<file path="src/rtl/usc_pkg.sv">
// rtl/usc_pkg.sv - shared mode and cell-select encodings for universal_shift_counter
//
// Purpose:
//   Operation encodings seen on io_mode, plus the per-bit select that the
//   top level hands to each usc_bit_cell after resolving clear/enable/mode
//   priority.
package usc_pkg;

    // Operation select on io_mode. Codes 6 and 7 are reserved and hold.
    typedef enum logic [2:0] {
        MODE_HOLD = 3'd0,
        MODE_LOAD = 3'd1,
        MODE_SHL  = 3'd2,
        MODE_SHR  = 3'd3,
        MODE_UP   = 3'd4,
        MODE_DOWN = 3'd5
    } usc_mode_e;

    // Next-state source for one bit cell, after priority resolution.
    typedef enum logic [2:0] {
        CELL_HOLD  = 3'd0,
        CELL_LOAD  = 3'd1,
        CELL_LEFT  = 3'd2,   // take lower neighbour (shift left)
        CELL_RIGHT = 3'd3,   // take upper neighbour (shift right)
        CELL_COUNT = 3'd4,   // take bit of the +1/-1 vector
        CELL_CLEAR = 3'd5    // take the per-bit reset value
    } usc_cell_sel_e;

endpackage

</file>
<file path="src/rtl/usc_bit_cell.sv">
// rtl/usc_bit_cell.sv - one bit of the universal shift counter: next-state mux plus flop
//
// Purpose:
//   Selects the next value of a single register bit and stores it. The flop
//   resets asynchronously to RESET_BIT, the same value a sync clear loads.
//
// Ports:
//   clock        rising-edge clock
//   resetNegate  asynchronous active-low reset
//   sel_i        next-state source (usc_cell_sel_e)
//   data_i       parallel load bit
//   left_i       lower neighbour bit (or serial-in at bit 0) for shift left
//   right_i      upper neighbour bit (or serial-in at MSB) for shift right
//   count_i      this bit of the increment/decrement result
//   q_o          stored bit
module usc_bit_cell
    import usc_pkg::*;
#(
    parameter logic RESET_BIT = 1'b0
) (
    input  logic          clock,
    input  logic          resetNegate,
    input  usc_cell_sel_e sel_i,
    input  logic          data_i,
    input  logic          left_i,
    input  logic          right_i,
    input  logic          count_i,
    output logic          q_o
);

    logic bit_q;
    logic bit_d;

    always_comb begin
        bit_d = bit_q;
        case (sel_i)
            CELL_HOLD:  bit_d = bit_q;
            CELL_LOAD:  bit_d = data_i;
            CELL_LEFT:  bit_d = left_i;
            CELL_RIGHT: bit_d = right_i;
            CELL_COUNT: bit_d = count_i;
            CELL_CLEAR: bit_d = RESET_BIT;
            default:    bit_d = bit_q;
        endcase
    end

    always_ff @(posedge clock or negedge resetNegate) begin
        if (!resetNegate) begin
            bit_q <= RESET_BIT;
        end else begin
            bit_q <= bit_d;
        end
    end

    assign q_o = bit_q;

endmodule

</file>
<file path="src/rtl/universal_shift_counter.sv">
// rtl/universal_shift_counter.sv - WIDTH-bit register with hold/load/shift/count modes
//
// Purpose:
//   General-purpose state element: per-cycle choice of hold, parallel load,
//   shift left, shift right, count up or count down, with a synchronous
//   clear and asynchronous active-low reset, both to RESET_VALUE.
//   Priority at each edge: reset, syncClear, enable low (hold), io_mode.
//
// Ports:
//   clock             rising-edge clock
//   resetNegate       asynchronous active-low reset
//   io_syncClear      synchronous clear, overrides enable and mode
//   io_enable         0 = hold (syncClear still acts)
//   io_mode           operation select (usc_mode_e; 6/7 hold)
//   io_data           parallel load value
//   io_serialInLsb    bit entering bit 0 on shift left
//   io_serialInMsb    bit entering bit WIDTH-1 on shift right
//   io_q              register contents
//   io_serialOutMsb   io_q[WIDTH-1]
//   io_serialOutLsb   io_q[0]
//   io_terminalCount  high in the cycle before an up/down wrap; drives the
//                     enable of the next stage when cascading
module universal_shift_counter
    import usc_pkg::*;
#(
    parameter int               WIDTH       = 8,
    parameter logic [WIDTH-1:0] RESET_VALUE = '0
) (
    input  logic             clock,
    input  logic             resetNegate,
    input  logic             io_syncClear,
    input  logic             io_enable,
    input  logic [2:0]       io_mode,
    input  logic [WIDTH-1:0] io_data,
    input  logic             io_serialInLsb,
    input  logic             io_serialInMsb,
    output logic [WIDTH-1:0] io_q,
    output logic             io_serialOutMsb,
    output logic             io_serialOutLsb,
    output logic             io_terminalCount
);

    usc_mode_e        mode;
    usc_cell_sel_e    cell_sel;
    logic [WIDTH-1:0] q_vec;
    logic [WIDTH-1:0] count_vec;
    logic [WIDTH-1:0] shl_vec;
    logic [WIDTH-1:0] shr_vec;
    logic             q_all_ones;
    logic             q_all_zero;

    assign mode = usc_mode_e'(io_mode);

    // Resolve the priority chain once; every cell sees the same select.
    always_comb begin
        cell_sel = CELL_HOLD;
        if (io_syncClear) begin
            cell_sel = CELL_CLEAR;
        end else if (io_enable) begin
            case (mode)
                MODE_LOAD: cell_sel = CELL_LOAD;
                MODE_SHL:  cell_sel = CELL_LEFT;
                MODE_SHR:  cell_sel = CELL_RIGHT;
                MODE_UP:   cell_sel = CELL_COUNT;
                MODE_DOWN: cell_sel = CELL_COUNT;
                default:   cell_sel = CELL_HOLD;
            endcase
        end
    end

    // Single adder shared by both count directions; only consulted by the
    // cells when the select is CELL_COUNT, so non-count modes don't care.
    always_comb begin
        count_vec = q_vec + {{(WIDTH-1){1'b0}}, 1'b1};
        if (mode == MODE_DOWN) begin
            count_vec = q_vec - {{(WIDTH-1){1'b0}}, 1'b1};
        end
    end

    assign shl_vec = {q_vec[WIDTH-2:0], io_serialInLsb};
    assign shr_vec = {io_serialInMsb, q_vec[WIDTH-1:1]};

    for (genvar i = 0; i < WIDTH; i++) begin : g_cell
        usc_bit_cell #(
            .RESET_BIT (RESET_VALUE[i])
        ) u_cell (
            .clock       (clock),
            .resetNegate (resetNegate),
            .sel_i       (cell_sel),
            .data_i      (io_data[i]),
            .left_i      (shl_vec[i]),
            .right_i     (shr_vec[i]),
            .count_i     (count_vec[i]),
            .q_o         (q_vec[i])
        );
    end

    assign q_all_ones = &q_vec;
    assign q_all_zero = ~|q_vec;

    // Combinational so a cascaded higher stage is enabled in the same cycle
    // the lower stage wraps.
    assign io_terminalCount = io_enable & ~io_syncClear &
                              (((mode == MODE_UP)   & q_all_ones) |
                               ((mode == MODE_DOWN) & q_all_zero));

    assign io_q            = q_vec;
    assign io_serialOutMsb = q_vec[WIDTH-1];
    assign io_serialOutLsb = q_vec[0];

endmodule

</file>
<file path="config.mk">
export PLATFORM = asap7
export DESIGN_NAME = universal_shift_counter
export DESIGN_NICKNAME = d
export VERILOG_FILES = /design/src/rtl/usc_pkg.sv /design/src/rtl/usc_bit_cell.sv /design/src/rtl/universal_shift_counter.sv
export SDC_FILE = /design/constraint.sdc
export NUM_CORES = 1
export LEC_CHECK = 0
export ABC_AREA = 1
export BUFFER_PORTS_ARGS = -buffer_cell BUFx2_ASAP7_75t_R
export CAP_MARGIN = 10
export CORE_UTILIZATION = 47
export CORNER = BC
export CTS_CLUSTER_SIZE = 20
export DETAILED_ROUTE_END_ITERATION = 10
export GPL_TIMING_DRIVEN = 0
export PLACE_DENSITY_LB_ADDON = 0.05
export SETUP_SLACK_MARGIN = 10.0
export SLEW_MARGIN = 20
export SYNTH_ARGS = -nofsm -noshare
export SYNTH_HDL_FRONTEND = slang
export SYNTH_SLANG_ARGS = --single-unit
</file>
<file path="constraint.sdc">
# times in ps, capacitances in fF
create_clock -name clock -period 210 [get_ports clock]
set_clock_uncertainty 15 [all_clocks]
set_input_delay 21 -clock clock [delete_from_list [all_inputs] [get_ports clock]]
set_output_delay 21 -clock clock [all_outputs]
set_load 1 [all_outputs]
</file>
* After elaboration in Yosys (flattened, before gate mapping) *
Cells that the tools add are included.

storage, ports and cells
  bits in registers = 8
  latch bits = 0
  RAM bits = 0
  bits in read-only memories = 0
  logic and storage cells = 43
  memories kept = 0

operators by class
  $add $sub $neg = 2
  $mul = 0
  div/mod/pow operators = 0
  order comparisons = 0
  equal/unequal tests = 10
  shift-type cells = 0
  multiplexer cells = 12
  bitwise operators = 6
  reductions and logical operators = 5

operator list
  cell                                                 count
  case mux 1 bit (5 select lines)                      8
  equality test 3 x 2 -> 1 bit, second input constant  4
  equality test 3 bit, second input constant           4
  case mux 3 bit (4 select lines)                      1
  adder 8 x 1 -> 8 bit, second input constant          1
  2-to-1 mux 8 bit                                     1
  AND reduction 8 bit                                  1
  OR reduction 8 bit                                   1
  subtractor 8 x 1 -> 8 bit, second input constant     1
  equality test 3 x 1 -> 1 bit, second input constant  2
  2-to-1 mux 3 bit                                     2
  nonzero test 5 bit                                   1
  AND 1 bit                                            4
  OR reduction 2 bit                                   1
  logical NOT 1 bit                                    1
  NOT 1 bit                                            1
  bitwise OR 1 bit                                     1

* Longest topological paths before layout *
Gate-level depths: netlist of run 1.

  depth in word-level cells = 7
  gate-level depth with buffers = 11
  mapped depth without buffers = 10

* Hierarchy *
From an unflattened synthesis of run 1, not the netlist that was laid out.

unflattened totals
  cell total of the unflattened synthesis = 237
  area total of the unflattened synthesis = 25.500 µm²

modules (own cells, without submodules)
  module                   instances  cells an instance  area each (µm²)
  usc_bit_cell             8          21                 2.304
  universal_shift_counter  1          69                 7.071

* Worst setup path after synthesis of run 1 *
OpenSTA, ideal clock, no wires.

  path kind = reg2reg
  start = reg g_cell[1].u_cell.bit_q
  end = reg g_cell[4].u_cell.bit_q
  setup time = 15.1 ps
  arrival time = 172.2 ps
  required time = 179.9 ps
  slack = 7.7 ps
  cell stages (with the launch flop) = 9
  buffers on the path = 0
  clock period less this slack = 202.3 ps
  cell sequence = DFFASRHQNx1 FAx1 NAND3x1 NOR2x1 AOI21x1 INVx1 NAND2x1 NAND2x1 AOI21x1

on the way
  longest elaborated chain between the ends = 3

ends and longest elaborated chain
  item                                                                      line                                                          source
  start: declaration                                                        usc_bit_cell.sv:31                                            logic bit_q;
  start signal: assignment                                                  usc_bit_cell.sv:51                                            bit_q <= bit_d;
  adder 8 x 1 -> 8 bit / subtractor 8 x 1 -> 8 bit (equally long branches)  universal_shift_counter.sv:74, universal_shift_counter.sv:76
  2-to-1 mux 8 bit *                                                        universal_shift_counter.sv:75                                 if (mode == MODE_DOWN) begin
  case mux 1 bit (5 select lines) *                                         usc_bit_cell.sv:36                                            case (sel_i)
  end signal: assignment                                                    usc_bit_cell.sv:51
  end: declaration                                                          usc_bit_cell.sv:31

Mark *: on every way between the ends. The rest lies on a longest branch, timed or not.
A chain may end at the register's enable or synchronous reset.

* Worst setup path in the final report of run 1 *
  start = reg g_cell[2].u_cell.bit_q
  end = reg g_cell[7].u_cell.bit_q

on the way
  longest elaborated chain between the ends = 3

ends and longest elaborated chain
  item                                                                      line
  start: declaration                                                        usc_bit_cell.sv:31
  start signal: assignment                                                  usc_bit_cell.sv:51
  adder 8 x 1 -> 8 bit / subtractor 8 x 1 -> 8 bit (equally long branches)  universal_shift_counter.sv:74, universal_shift_counter.sv:76
  2-to-1 mux 8 bit *                                                        universal_shift_counter.sv:75
  case mux 1 bit (5 select lines) *                                         usc_bit_cell.sv:36
  end signal: assignment                                                    usc_bit_cell.sv:51
  end: declaration                                                          usc_bit_cell.sv:31

Marked as above.

==> results of run 1 <==
layer usage:
layer / vias to the layer above / track usage [%] / routed length (um)
M4: 19 / 2.326 / 37
M6: 0 / 0 / 0
M7: - / 0 / 0
M3: 85 / 15.74 / 192
M2: 813 / 16.26 / 134
M1: 581 / - / -
M5: 0 / 2.699 / 15
worst reg2reg max path: cells and delay by family, from the launching register on:
kind                   cells  stage delay [ps]
AND/OR/NAND/NOR            5               58
AO/OA/AOI/OAI              3               36
buffers and inverters      4               50
flip-flops                 1               40
synthesized netlist by cell type:
cell,instances
BUFx2,9
OR5x1,2
BUFx12f,1
AOI22x1,5
FAx1,1
INVx1,13
OAI21x1,4
AOI221x1,2
AOI21x1,15
AND3x1,3
INVx2,8
NAND3x2,1
NOR2x2,3
OA21x2,5
NAND3x1,2
NAND2x1,13
AO32x1,2
NOR3x2,1
DFFASRHQNx1,8
OR4x1,3
XOR2x1,2
INVx3,1
INVx4,1
OR2x2,1
BUFx3,1
AND2x2,3
OR3x1,1
AO22x1,3
AO21x1,4
XOR2x2,4
AND3x2,1
INVx5,2
NAND2x2,3
TIEHIx1,1
NOR2x1,13
area by class of cell:
cell class | count | area [um2]
Buffer | 11 | 1.079
Clock buffer | 3 | 0.2187
Multi-Input combinational cell | 97 | 11.68
Sequential cell | 8 | 3.033
Timing Repair Buffer | 56 | 4.549
Inverter | 25 | 1.502
Tie cell | 8 | 0.3499
Fill cell | 204 | 10.05
Tap cell | 42 | 1.225
stage by stage:
| stage | utilization, % | worst slack (ps) | hold WS, ps | power, W | cell area (um2) |
|---|---|---|---|---|---|
| finish | 70.17 | -3.182 | 4.597 | 0.0002806 | 23.63 |
| global placement | 60.61 | -14.41 | 10.83 | 0.0002003 | 20.41 |
| global route | 70.17 | -9.589 | 4.056 | 0.0002906 | 23.63 |
| detailed placement | 60.61 | -17.39 | 10.69 | 0.0002015 | 20.41 |
| CTS | 68.01 | -2.311 | 4.144 | 0.0002716 | 22.91 |
| floorplan | - | 11.15 | -10.90 | 0.0001706 | 17.22 |
worst max path at each step:
stage	startpoint	end	slack, ps	cells past startpoint
4_1_cts	g_cell[2].u_cell.q_o	io_terminalCount	-2	6
5_1_grt	g_cell[2].u_cell.q_o	g_cell[7].u_cell.q_o	-10	12
3_5_place_dp	io_mode[1]	g_cell[4].u_cell.q_o	-17	12
2_1_floorplan	g_cell[1].u_cell.q_o	g_cell[4].u_cell.q_o	11	8
6_report	g_cell[2].u_cell.q_o	g_cell[7].u_cell.q_o	-3	12
3_3_place_gp	io_mode[1]	g_cell[4].u_cell.q_o	-14	12
cell families (layout without fill, tap and decap cells):
kind of cell    Yosys count  after routing
compound gates           40             40
xor+xnor                  6              6
fa+ha+maj                 1              1
buf+inv                  36             95
flops                     8              8
other cells               1              8
simple gates             50             50
repair_timing:
item / CTS / global route
setup buffers: 16 / 5
pin swaps: 10 / 16
gates resized for setup: 13 / 5
endpoints found under the setup margin: 5 / 6
gates cloned: 0 / 0
hold buffers: 8 / 0
endpoints found under the hold margin: 12 / 0
power by group through the flow:
stage                     clock network [W]  registers (W)  logic [W]
after floorplan                           0      0.0000635   0.000107
after global placement                    0      0.0000650   0.000135
final                             0.0000388      0.0000603   0.000181
after global routing              0.0000416      0.0000607   0.000188
after CTS                         0.0000394      0.0000605   0.000172
after detailed placement                  0      0.0000651   0.000136
==> results by group, run 1 <==
Outcome
  – Outcome: finished with violations
  – Failing checks: setup timing

Synthesis
  – Cell taking the most area after synthesis: DFFASRHQNx1
  – Yosys Warn Count: 1
  – Simple-gate portion of the synthesized area: 31.90%
  – XOR/XNOR Fraction of Synth Area: 5.862%
  – Post-Syn Instances: 142
  – Top cells by area, synth: DFFASRHQNx1, AOI21x1, NAND2x1, NOR2x1, AOI22x1
  – Avg Inst Size Synth: 0.1191 um2
  – Main combinational cell family by area after synthesis: simple AND/OR/NAND/NOR gates
  – Yosys reg bits: 8
  – Area of the mapped netlist: 16.91 um2
  – Synth top area share: 17.93%
  – Sequential share of the synthesized area: 17.93%
  – Netlist cell types: 35
  – Area fraction in compound gates after synthesis: 28.62%
  – Adder-Cell Fraction of Synth Area: 1.207%

Clocking
  – Root Driver: BUFx2
  – CTS tree: built
  – Clock Latency Late Sink: 28 ps
  – Clk slew on worst S/H paths: 12 ps
  – H-tree depth: 1
  – Clk sinks: 8
  – Clk buf depth: 2
  – Num CTS Buffers: 3

Power and ir drop
  – Switch Pwr: 0.0001192 W
  – Worst VDD drop: 0.002923 V
  – Gate power share: 64.7%
  – Pint: 0.0001613 W
  – Clock power share: 13.8%
  – Switch share: 42.50%
  – Register share of total power: 21.5%
  – Leakage power: 14.34 nW
  – Power Density: 11870 mW/mm2

Critical path
  – Crit Path Class: reg -> reg
  – Slowest stage delay, CP: 40 ps
  – Req. time, crit path: 208 ps
  – Crit. End Element: flip-flop
  – WP data arrival: 212 ps
  – R2r endpoint: g_cell[7].u_cell.q_o
  – CP bufs+invs: 4
  – Critical path fanouts, max: 4
  – Crit path max-delay family: simple AND/OR/NAND/NOR gates
  – R2R Path Start: g_cell[2].u_cell.q_o
  – CP max stage cell: DFFASRHQNx1
  – Worst-case reg-to-reg path depth: 12
  – CP startpoint kind: flip-flop
  – Cells along the critical path: BUFx3 > BUFx6f > BUFx6f > OR3x1 > OAI21x1 > NAND2x2 > NOR2x1 > AOI21x1 > INVx2 > NAND2x1 > NAND2x1 > AOI21x1
  – R2R setup slack: -3 ps

Timing
  – FMAX: 4.691 GHz
  – Final TNS setup: -6.247 ps
  – Final Hold Viols: 0
  – Max-slew violations: 0
  – RSZ-0062 raised after global routing: true
  – Endpoints failing setup: 4
  – Worst slew pin tran: 47.32 ps
  – Share of the clock period used by the worst path: 101.5%
  – Final WS setup: -3.182 ps
  – Relative slew slack: 85.21%
  – Final Critical Period: 213.2 ps

Global route
  – Global-route usage over all layers: 7.603%
  – First-pass GRT wire length: 637 um
  – GR Overflow Total: 0
  – Largest net degree at the start of global routing: 11
  – Number of global-route vias before repair: 1451

Layout
  – N_diodes: 0
  – Most common cell after layout, fill and taps aside: BUFx2
  – Final #Nets: 228
  – Fin cells: 250
  – Max reg flops: 8
  – Commonest cells after routing, fill and taps aside: BUFx2, BUFx3, AOI21x1
  – Share of post-route cells with drive strength above 1: 51.44%
  – Area delta synth->final: 39.74%

Detailed routing
  – Antenna Nets Post-Route: 0
  – DR vias/cell: 5.992
  – WL/cell: 1.520 um
  – Pre-antenna DRT Iters: 2
  – Initial DRC count: 9
  – # DRC: 0
  – Via count: 1498
  – Final wirelength: 380 um

Worst hold path
  – HP Start: io_data[1]
  – WHS Path Cells: 4
  – Worst hold path class: in -> reg
  – WHS Endpoint: g_cell[1].u_cell.q_o

Floorplan
  – Core area: 33.68 um2
  – Starting density of the core: 50.22%
  – Full die area: 63.97 um2
  – DIE WIDTH: 7.998 um
  – Die extent in y: 7.998 um
  – I/O pin count: 28
  – Placement row count: 21

Placement
  – Port Buffer Count: 27
  – HPWL Detailed: 285.7 um
  – GPL Wtd Cong: 0.4894
  – Number of instances in the placed design: 218

Job
  – # Max-Cap Violations: 0
(Power assumes the default switching activity.)
==> run 2, diff against run 1 <==
ABC_AREA = unset   (was 1)
==> results by group, run 2 <==
Synthesis
  – Main combinational cell family by area after synthesis: compound AO/OA/AOI/OAI gates
  – Cell taking the most area after synthesis: DFFASRHQNx1
  – Most frequent cell after synthesis: AO21x1
  – Dominant synthesized flop cell: DFFASRHQNx1
  – Yosys Warn Count: 1
  – Sequential share of the synthesized area: 19.03%
  – Synth top area share: 19.03%
  – Top cells by area, synth: DFFASRHQNx1, OA21x2, AO21x1, NAND2x1, AO222x2
  – Yosys reg bits: 8
  – Post-Syn Instances: 135
  – Synth async-reset ratio: 100.0%
  – Simple-gate portion of the synthesized area: 25.07%
  – Most frequent cells after synthesis: AO21x1, NAND2x1, OA21x2, BUFx2, INVx1
  – Avg Inst Size Synth: 0.1180 um2
  – Netlist cell types: 39
  – Adder-Cell Fraction of Synth Area: 1.281%
  – XOR/XNOR Fraction of Synth Area: 2.104%
  – Area fraction in compound gates after synthesis: 35.13%
  – Area of the mapped netlist: 15.94 um2

Floorplan
  – Core area: 32.76 um2
  – I/O pin count: 28
  – Placement row count: 21
  – Starting density of the core: 48.64%
  – Full die area: 61.18 um2
  – Die extent in y: 7.822 um
  – DIE WIDTH: 7.822 um

Critical path
  – Req. time, crit path: 174 ps
  – CP Launch Point: g_cell[1].u_cell.q_o
  – R2R Path Start: g_cell[0].u_cell.q_o
  – Cells along the critical path: BUFx3 > OR4x1 > OR4x1 > OR4x1 > AOI211x1 > BUFx3
  – CP max stage cell: DFFASRHQNx1
  – Critical path fanouts, max: 2
  – WP data arrival: 195 ps
  – R2R setup slack: -4 ps
  – CP startpoint kind: flip-flop
  – Slowest stage delay, CP: 44 ps
  – Crit. path cell count: 6
  – Worst-case reg-to-reg path depth: 8
  – Worst path most repeated cell: OR4x1
  – R2r endpoint: g_cell[4].u_cell.q_o
  – CP bufs+invs: 2
  – Crit. End Element: primary output
  – Crit path capture: io_terminalCount
  – Crit Path Class: reg -> out
  – Crit path max-delay family: simple AND/OR/NAND/NOR gates

Placement
  – Port Buffer Count: 23
  – Number of instances in the placed design: 207
  – HPWL Detailed: 284.2 um
  – GPL Wtd Cong: 0.4640

Power and ir drop
  – Worst VDD drop: 0.006945 V
  – Register share of total power: 24.1%
  – Gate power share: 61.5%
  – Leakage power: 11.99 nW
  – Clock power share: 14.4%
  – Switch Pwr: 0.0001018 W
  – Pint: 0.0001596 W
  – Design Power: 0.0002615 W
  – Power Density: 12590 mW/mm2
  – Switch share: 38.95%

Timing
  – Relative slew slack: 85.13%
  – Endpoints failing setup: 2
  – Worst slew pin tran: 47.58 ps
  – Final WS setup: -20.60 ps
  – FMAX: 4.336 GHz
  – Max-slew violations: 0
  – Hold Slack: 8.806 ps
  – Share of the clock period used by the worst path: 109.8%
  – Final TNS setup: -24.53 ps
  – Final Hold Viols: 0
  – RSZ-0062 raised after global routing: true
  – Final Critical Period: 230.6 ps

Layout
  – Final core utilization: 63.37%
  – Fin cells: 222
  – Most common cell after layout, fill and taps aside: BUFx2
  – N_diodes: 0
  – Max reg flops: 8
  – Area delta synth->final: 30.28%
  – Commonest cells after routing, fill and taps aside: BUFx2, AO21x1, NAND2x1
  – Layout fillers: 187
  – Final #Nets: 200
  – Share of post-route cells with drive strength above 1: 52.78%

Global route
  – Number of global-route vias before repair: 1352
  – First-pass GRT wire length: 607 um
  – Largest net degree at the start of global routing: 11
  – GR Overflow Total: 0
  – Global-route usage over all layers: 7.908%

Detailed routing
  – # DRC: 0
  – Antenna Nets Post-Route: 0
  – Pre-antenna DRT Iters: 3
  – Final wirelength: 370 um
  – WL/cell: 1.667 um
  – DR vias/cell: 6.365
  – Initial DRC count: 43
  – Via count: 1413

Outcome
  – Failing checks: setup timing
  – Outcome: finished with violations

Clocking
  – H-tree depth: 1
  – Clk buf depth: 2
  – Clk sinks: 8
  – CTS tree: built
  – Clk slew on worst S/H paths: 11 ps
  – Num CTS Buffers: 3
  – Clock Latency Late Sink: 27 ps
  – Root Driver: BUFx2

Worst hold path
  – Worst hold path class: in -> async

Job
  – # Max-Cap Violations: 0
run 2: cell types whose count changed after synthesis, moves of 6 or more:
| cell | delta |
|---|---|
| OA21x2 | +8 |
| NOR2x1 | -11 |
| AO222x2 | +6 |
| AOI21x1 | -12 |
| AO21x1 | +11 |
run 2: per-stage QoR:
| stage | setup slack [ps] | cell area (um2) |
|---|---|---|
| final | -20.60 | 20.76 |
| after global routing | -27.28 | 20.76 |
| after CTS | -22.46 | 20.47 |
| after detailed placement | -10.04 | 19.30 |
| after global placement | -9.983 | 19.30 |
| after floorplan | 2.132 | 16.40 |
run 2: layout make-up:
| cell class | count | area [um2] | area share [%] |
|---|---|---|---|
| Multi-Input combinational cell | 91 | 10.15 | 48.88 |
| Timing Repair Buffer | 35 | 2.843 | 13.69 |
| Clock buffer | 3 | 0.2187 | 1.053 |
| Tap cell | 42 | 1.225 | 5.899 |
| Sequential cell | 8 | 3.033 | 14.61 |
| Tie cell | 8 | 0.3499 | 1.685 |
| Inverter | 17 | 0.9185 | 4.424 |
| Buffer | 18 | 2.027 | 9.761 |
run 2: timing repair:
action | CTS | global route
cloned | 0 | 0
endpoints found under the hold margin | 8 | 0
gates resized for setup | 7 | 1
setup endpoints to repair | 3 | 6
hold buffers | 3 | 0
setup buffers | 6 | 4
pin swaps | 6 | 7
run 2: logic make-up (layout without fill, tap and decap cells):
kind of cell,after synthesis,count (layout)
AOI/OAI and AO/OA,48,48
xor gates and xnor gates,2,2
adders and majority gates,1,1
buffers and inverters,35,73
DFF,8,8
other,1,8
and+or+nand+nor,40,40
run 2: how the worst min path moves through the flow:
stage	from	depth (start not counted)	slack [ps]	to
2_1_floorplan	resetNegate	0	-11	g_cell[0].u_cell.q_o
3_3_place_gp	resetNegate	1	11	g_cell[1].u_cell.q_o
3_5_place_dp	resetNegate	1	11	g_cell[1].u_cell.q_o
4_1_cts	resetNegate	4	9	g_cell[1].u_cell.q_o
5_1_grt	resetNegate	4	10	g_cell[1].u_cell.q_o
6_report	resetNegate	4	9	g_cell[1].u_cell.q_o
run 2: per-layer routing:
layer	vias up	track usage (%)	routed length, um
M6	0	0	0
M4	23	1.181	31
M7	-	0	0
M5	0	3.386	21
M1	560	-	-
M3	88	16.49	191
M2	742	17.51	126
run 2: worst reg2reg max path: stages, from the launching register on:
cell and delay (ps):
DFFASRHQNx1 44, BUFx3 19, FAx1 24, INVx1 14, AND5x1 22, AOI22x1 16
OA21x2 19, AO21x1 13, OA21x2 15
run 2: power by group through the flow:
stage               Sequential, W  Clock [W]  Combinational [W]
finish                  0.0000629  0.0000377           0.000161
global route            0.0000635  0.0000408           0.000167
CTS                     0.0000628  0.0000381           0.000154
detailed placement      0.0000637          0           0.000142
global placement        0.0000642          0           0.000141
floorplan               0.0000626          0           0.000114
==> run 3, diff against run 2 <==
SETUP_SLACK_MARGIN = 30.0   (was 10.0)
==> results by group, run 3 (same netlist as run 2, synthesis figures left out) <==
Timing
  – Endpoints failing setup: 2
  – Share of the clock period used by the worst path: 108.2%
  – Relative slew slack: 84.03%
  – Final Critical Period: 227.2 ps
  – FMAX: 4.402 GHz
  – Worst slew pin tran: 51.09 ps
  – Final WS setup: -17.16 ps
  – Max-slew violations: 0
  – Final Hold Viols: 0
  – RSZ-0062 raised after global routing: true

Critical path
  – Crit Path Class: reg -> out
  – CP startpoint kind: flip-flop
  – Worst path most repeated cell: OR4x1
  – CP max stage cell: DFFASRHQNx1
  – WP data arrival: 191 ps
  – Crit. End Element: primary output
  – Cells along the critical path: BUFx3 > OR4x1 > OR4x1 > OR4x1 > AOI211x1 > BUFx3
  – Crit path max-delay family: simple AND/OR/NAND/NOR gates
  – Slowest stage delay, CP: 44 ps
  – Req. time, crit path: 174 ps
  – CP bufs+invs: 2
  – Critical path fanouts, max: 2

Power and ir drop
  – Power Density: 12710 mW/mm2
  – Worst VDD drop: 0.007179 V
  – Leakage power: 13.17 nW

Placement
  – Place WS: -9.318 ps
  – HPWL Detailed: 284 um
  – GPL Wtd Cong: 0.4673
  – Port Buffer Count: 23
  – Placed Area: 19.32 um2

Clocking
  – Clk sinks: 8
  – H-tree depth: 1
  – Clk slew on worst S/H paths: 11 ps
  – Clk buf depth: 2
  – Clock Latency Late Sink: 27 ps
  – Num CTS Buffers: 3
  – Root Driver: BUFx2
  – CTS tree: built

Global route
  – First-pass GRT wire length: 623 um
  – GR Overflow Total: 0
  – Number of global-route vias before repair: 1381
  – Largest net degree at the start of global routing: 11
  – Global-route usage over all layers: 8.102%

Floorplan
  – Die extent in y: 7.822 um
  – DIE WIDTH: 7.822 um
  – Full die area: 61.18 um2
  – I/O pin count: 28
  – Placement row count: 21
  – Starting density of the core: 48.64%
  – Core area: 32.76 um2

Layout
  – Reg area: 3.033 um2
  – Multi-input logic area: 10.38 um2
  – Max reg flops: 8
  – Commonest cells after routing, fill and taps aside: BUFx2, AO21x1, BUFx3, NAND2x1, OA21x2
  – Layout fillers: 203
  – Design area: 21.96 um2
  – Final #Nets: 206
  – Area delta synth->final: 37.79%
  – Share of post-route cells with drive strength above 1: 56.45%
  – Most common cell after layout, fill and taps aside: BUFx2
  – N_diodes: 0

Detailed routing
  – # DRC: 0
  – Final wirelength: 371 um
  – Initial DRC count: 47
  – Antenna Nets Post-Route: 0
  – WL/cell: 1.627 um
  – Pre-antenna DRT Iters: 3
  – DR vias/cell: 6.377
  – Via count: 1454

Outcome
  – Failing checks: setup timing
  – Outcome: finished with violations

Worst hold path
  – Worst hold path class: in -> async

Job
  – # Max-Cap Violations: 0
## run 3: cell type report
class                      count  area share, %
tap                           42          5.578
clock buffer                   3         0.9960
multi-input combinational     91          47.28
timing repair buffer          41          16.87
sequential                     8          13.81
tie                            8          1.594
buffer                        18          9.363
inverter                      17          4.515
## run 3: power by group
group          leakage [nW]  total [W]  switching, W  internal (W)
Combinational          12.1   0.000179     0.0000802     0.0000984
Clock                 0.130  0.0000374     0.0000183     0.0000191
Sequential            0.901  0.0000630    0.00000789     0.0000552
## run 3: layer usage
metal	part of all wire [%]	wire (um)	track usage (%)
M3	50	186	17.08
M4	9.7	36	1.736
M6	0	0	0
M5	5.7	21	3.602
M7	0	0	0
M2	34	127	17.12
## run 3: metrics by stage
stage               util [%]  hold slack [ps]  std cells  total power [W]  TNS, ps
CTS                    65.55            8.854        226        0.0002729   -16.95
finish                 67.02            8.632        228        0.0002791   -23.11
detailed placement     58.97            11.02        207        0.0002061   -16.14
global placement       58.97            11.10        207        0.0002055   -19.39
floorplan                  -           -10.90        142        0.0001772        0
global route           67.02            10.43        228        0.0002880   -36.13
## run 3: what timing repair did
action,4_1_cts,5_1_grt
cloned,0,0
setup buffers,13,2
hold buffers,3,0
endpoints found under the setup margin,8,13
gates resized for setup,21,4
endpoints found under the hold margin,8,0
pin swaps,17,9
## run 3: final timing paths
check	start	to	slack, ps	cells after the start
max in group asynchronous	resetNegate	g_cell[7].u_cell.q_o	159	4
min	resetNegate	g_cell[1].u_cell.q_o	9	4
min in group clock	io_data[5]	g_cell[5].u_cell.q_o	11	3
max	g_cell[1].u_cell.q_o	io_terminalCount	-17	6
max reg2reg	g_cell[0].u_cell.q_o	g_cell[4].u_cell.q_o	-6	9
min reg2reg	g_cell[7].u_cell.q_o	g_cell[7].u_cell.q_o	53	2
## run 3: worst min-delay path, delay by kind of cell
family   cells  cell delay (ps)
buf+inv      4               52
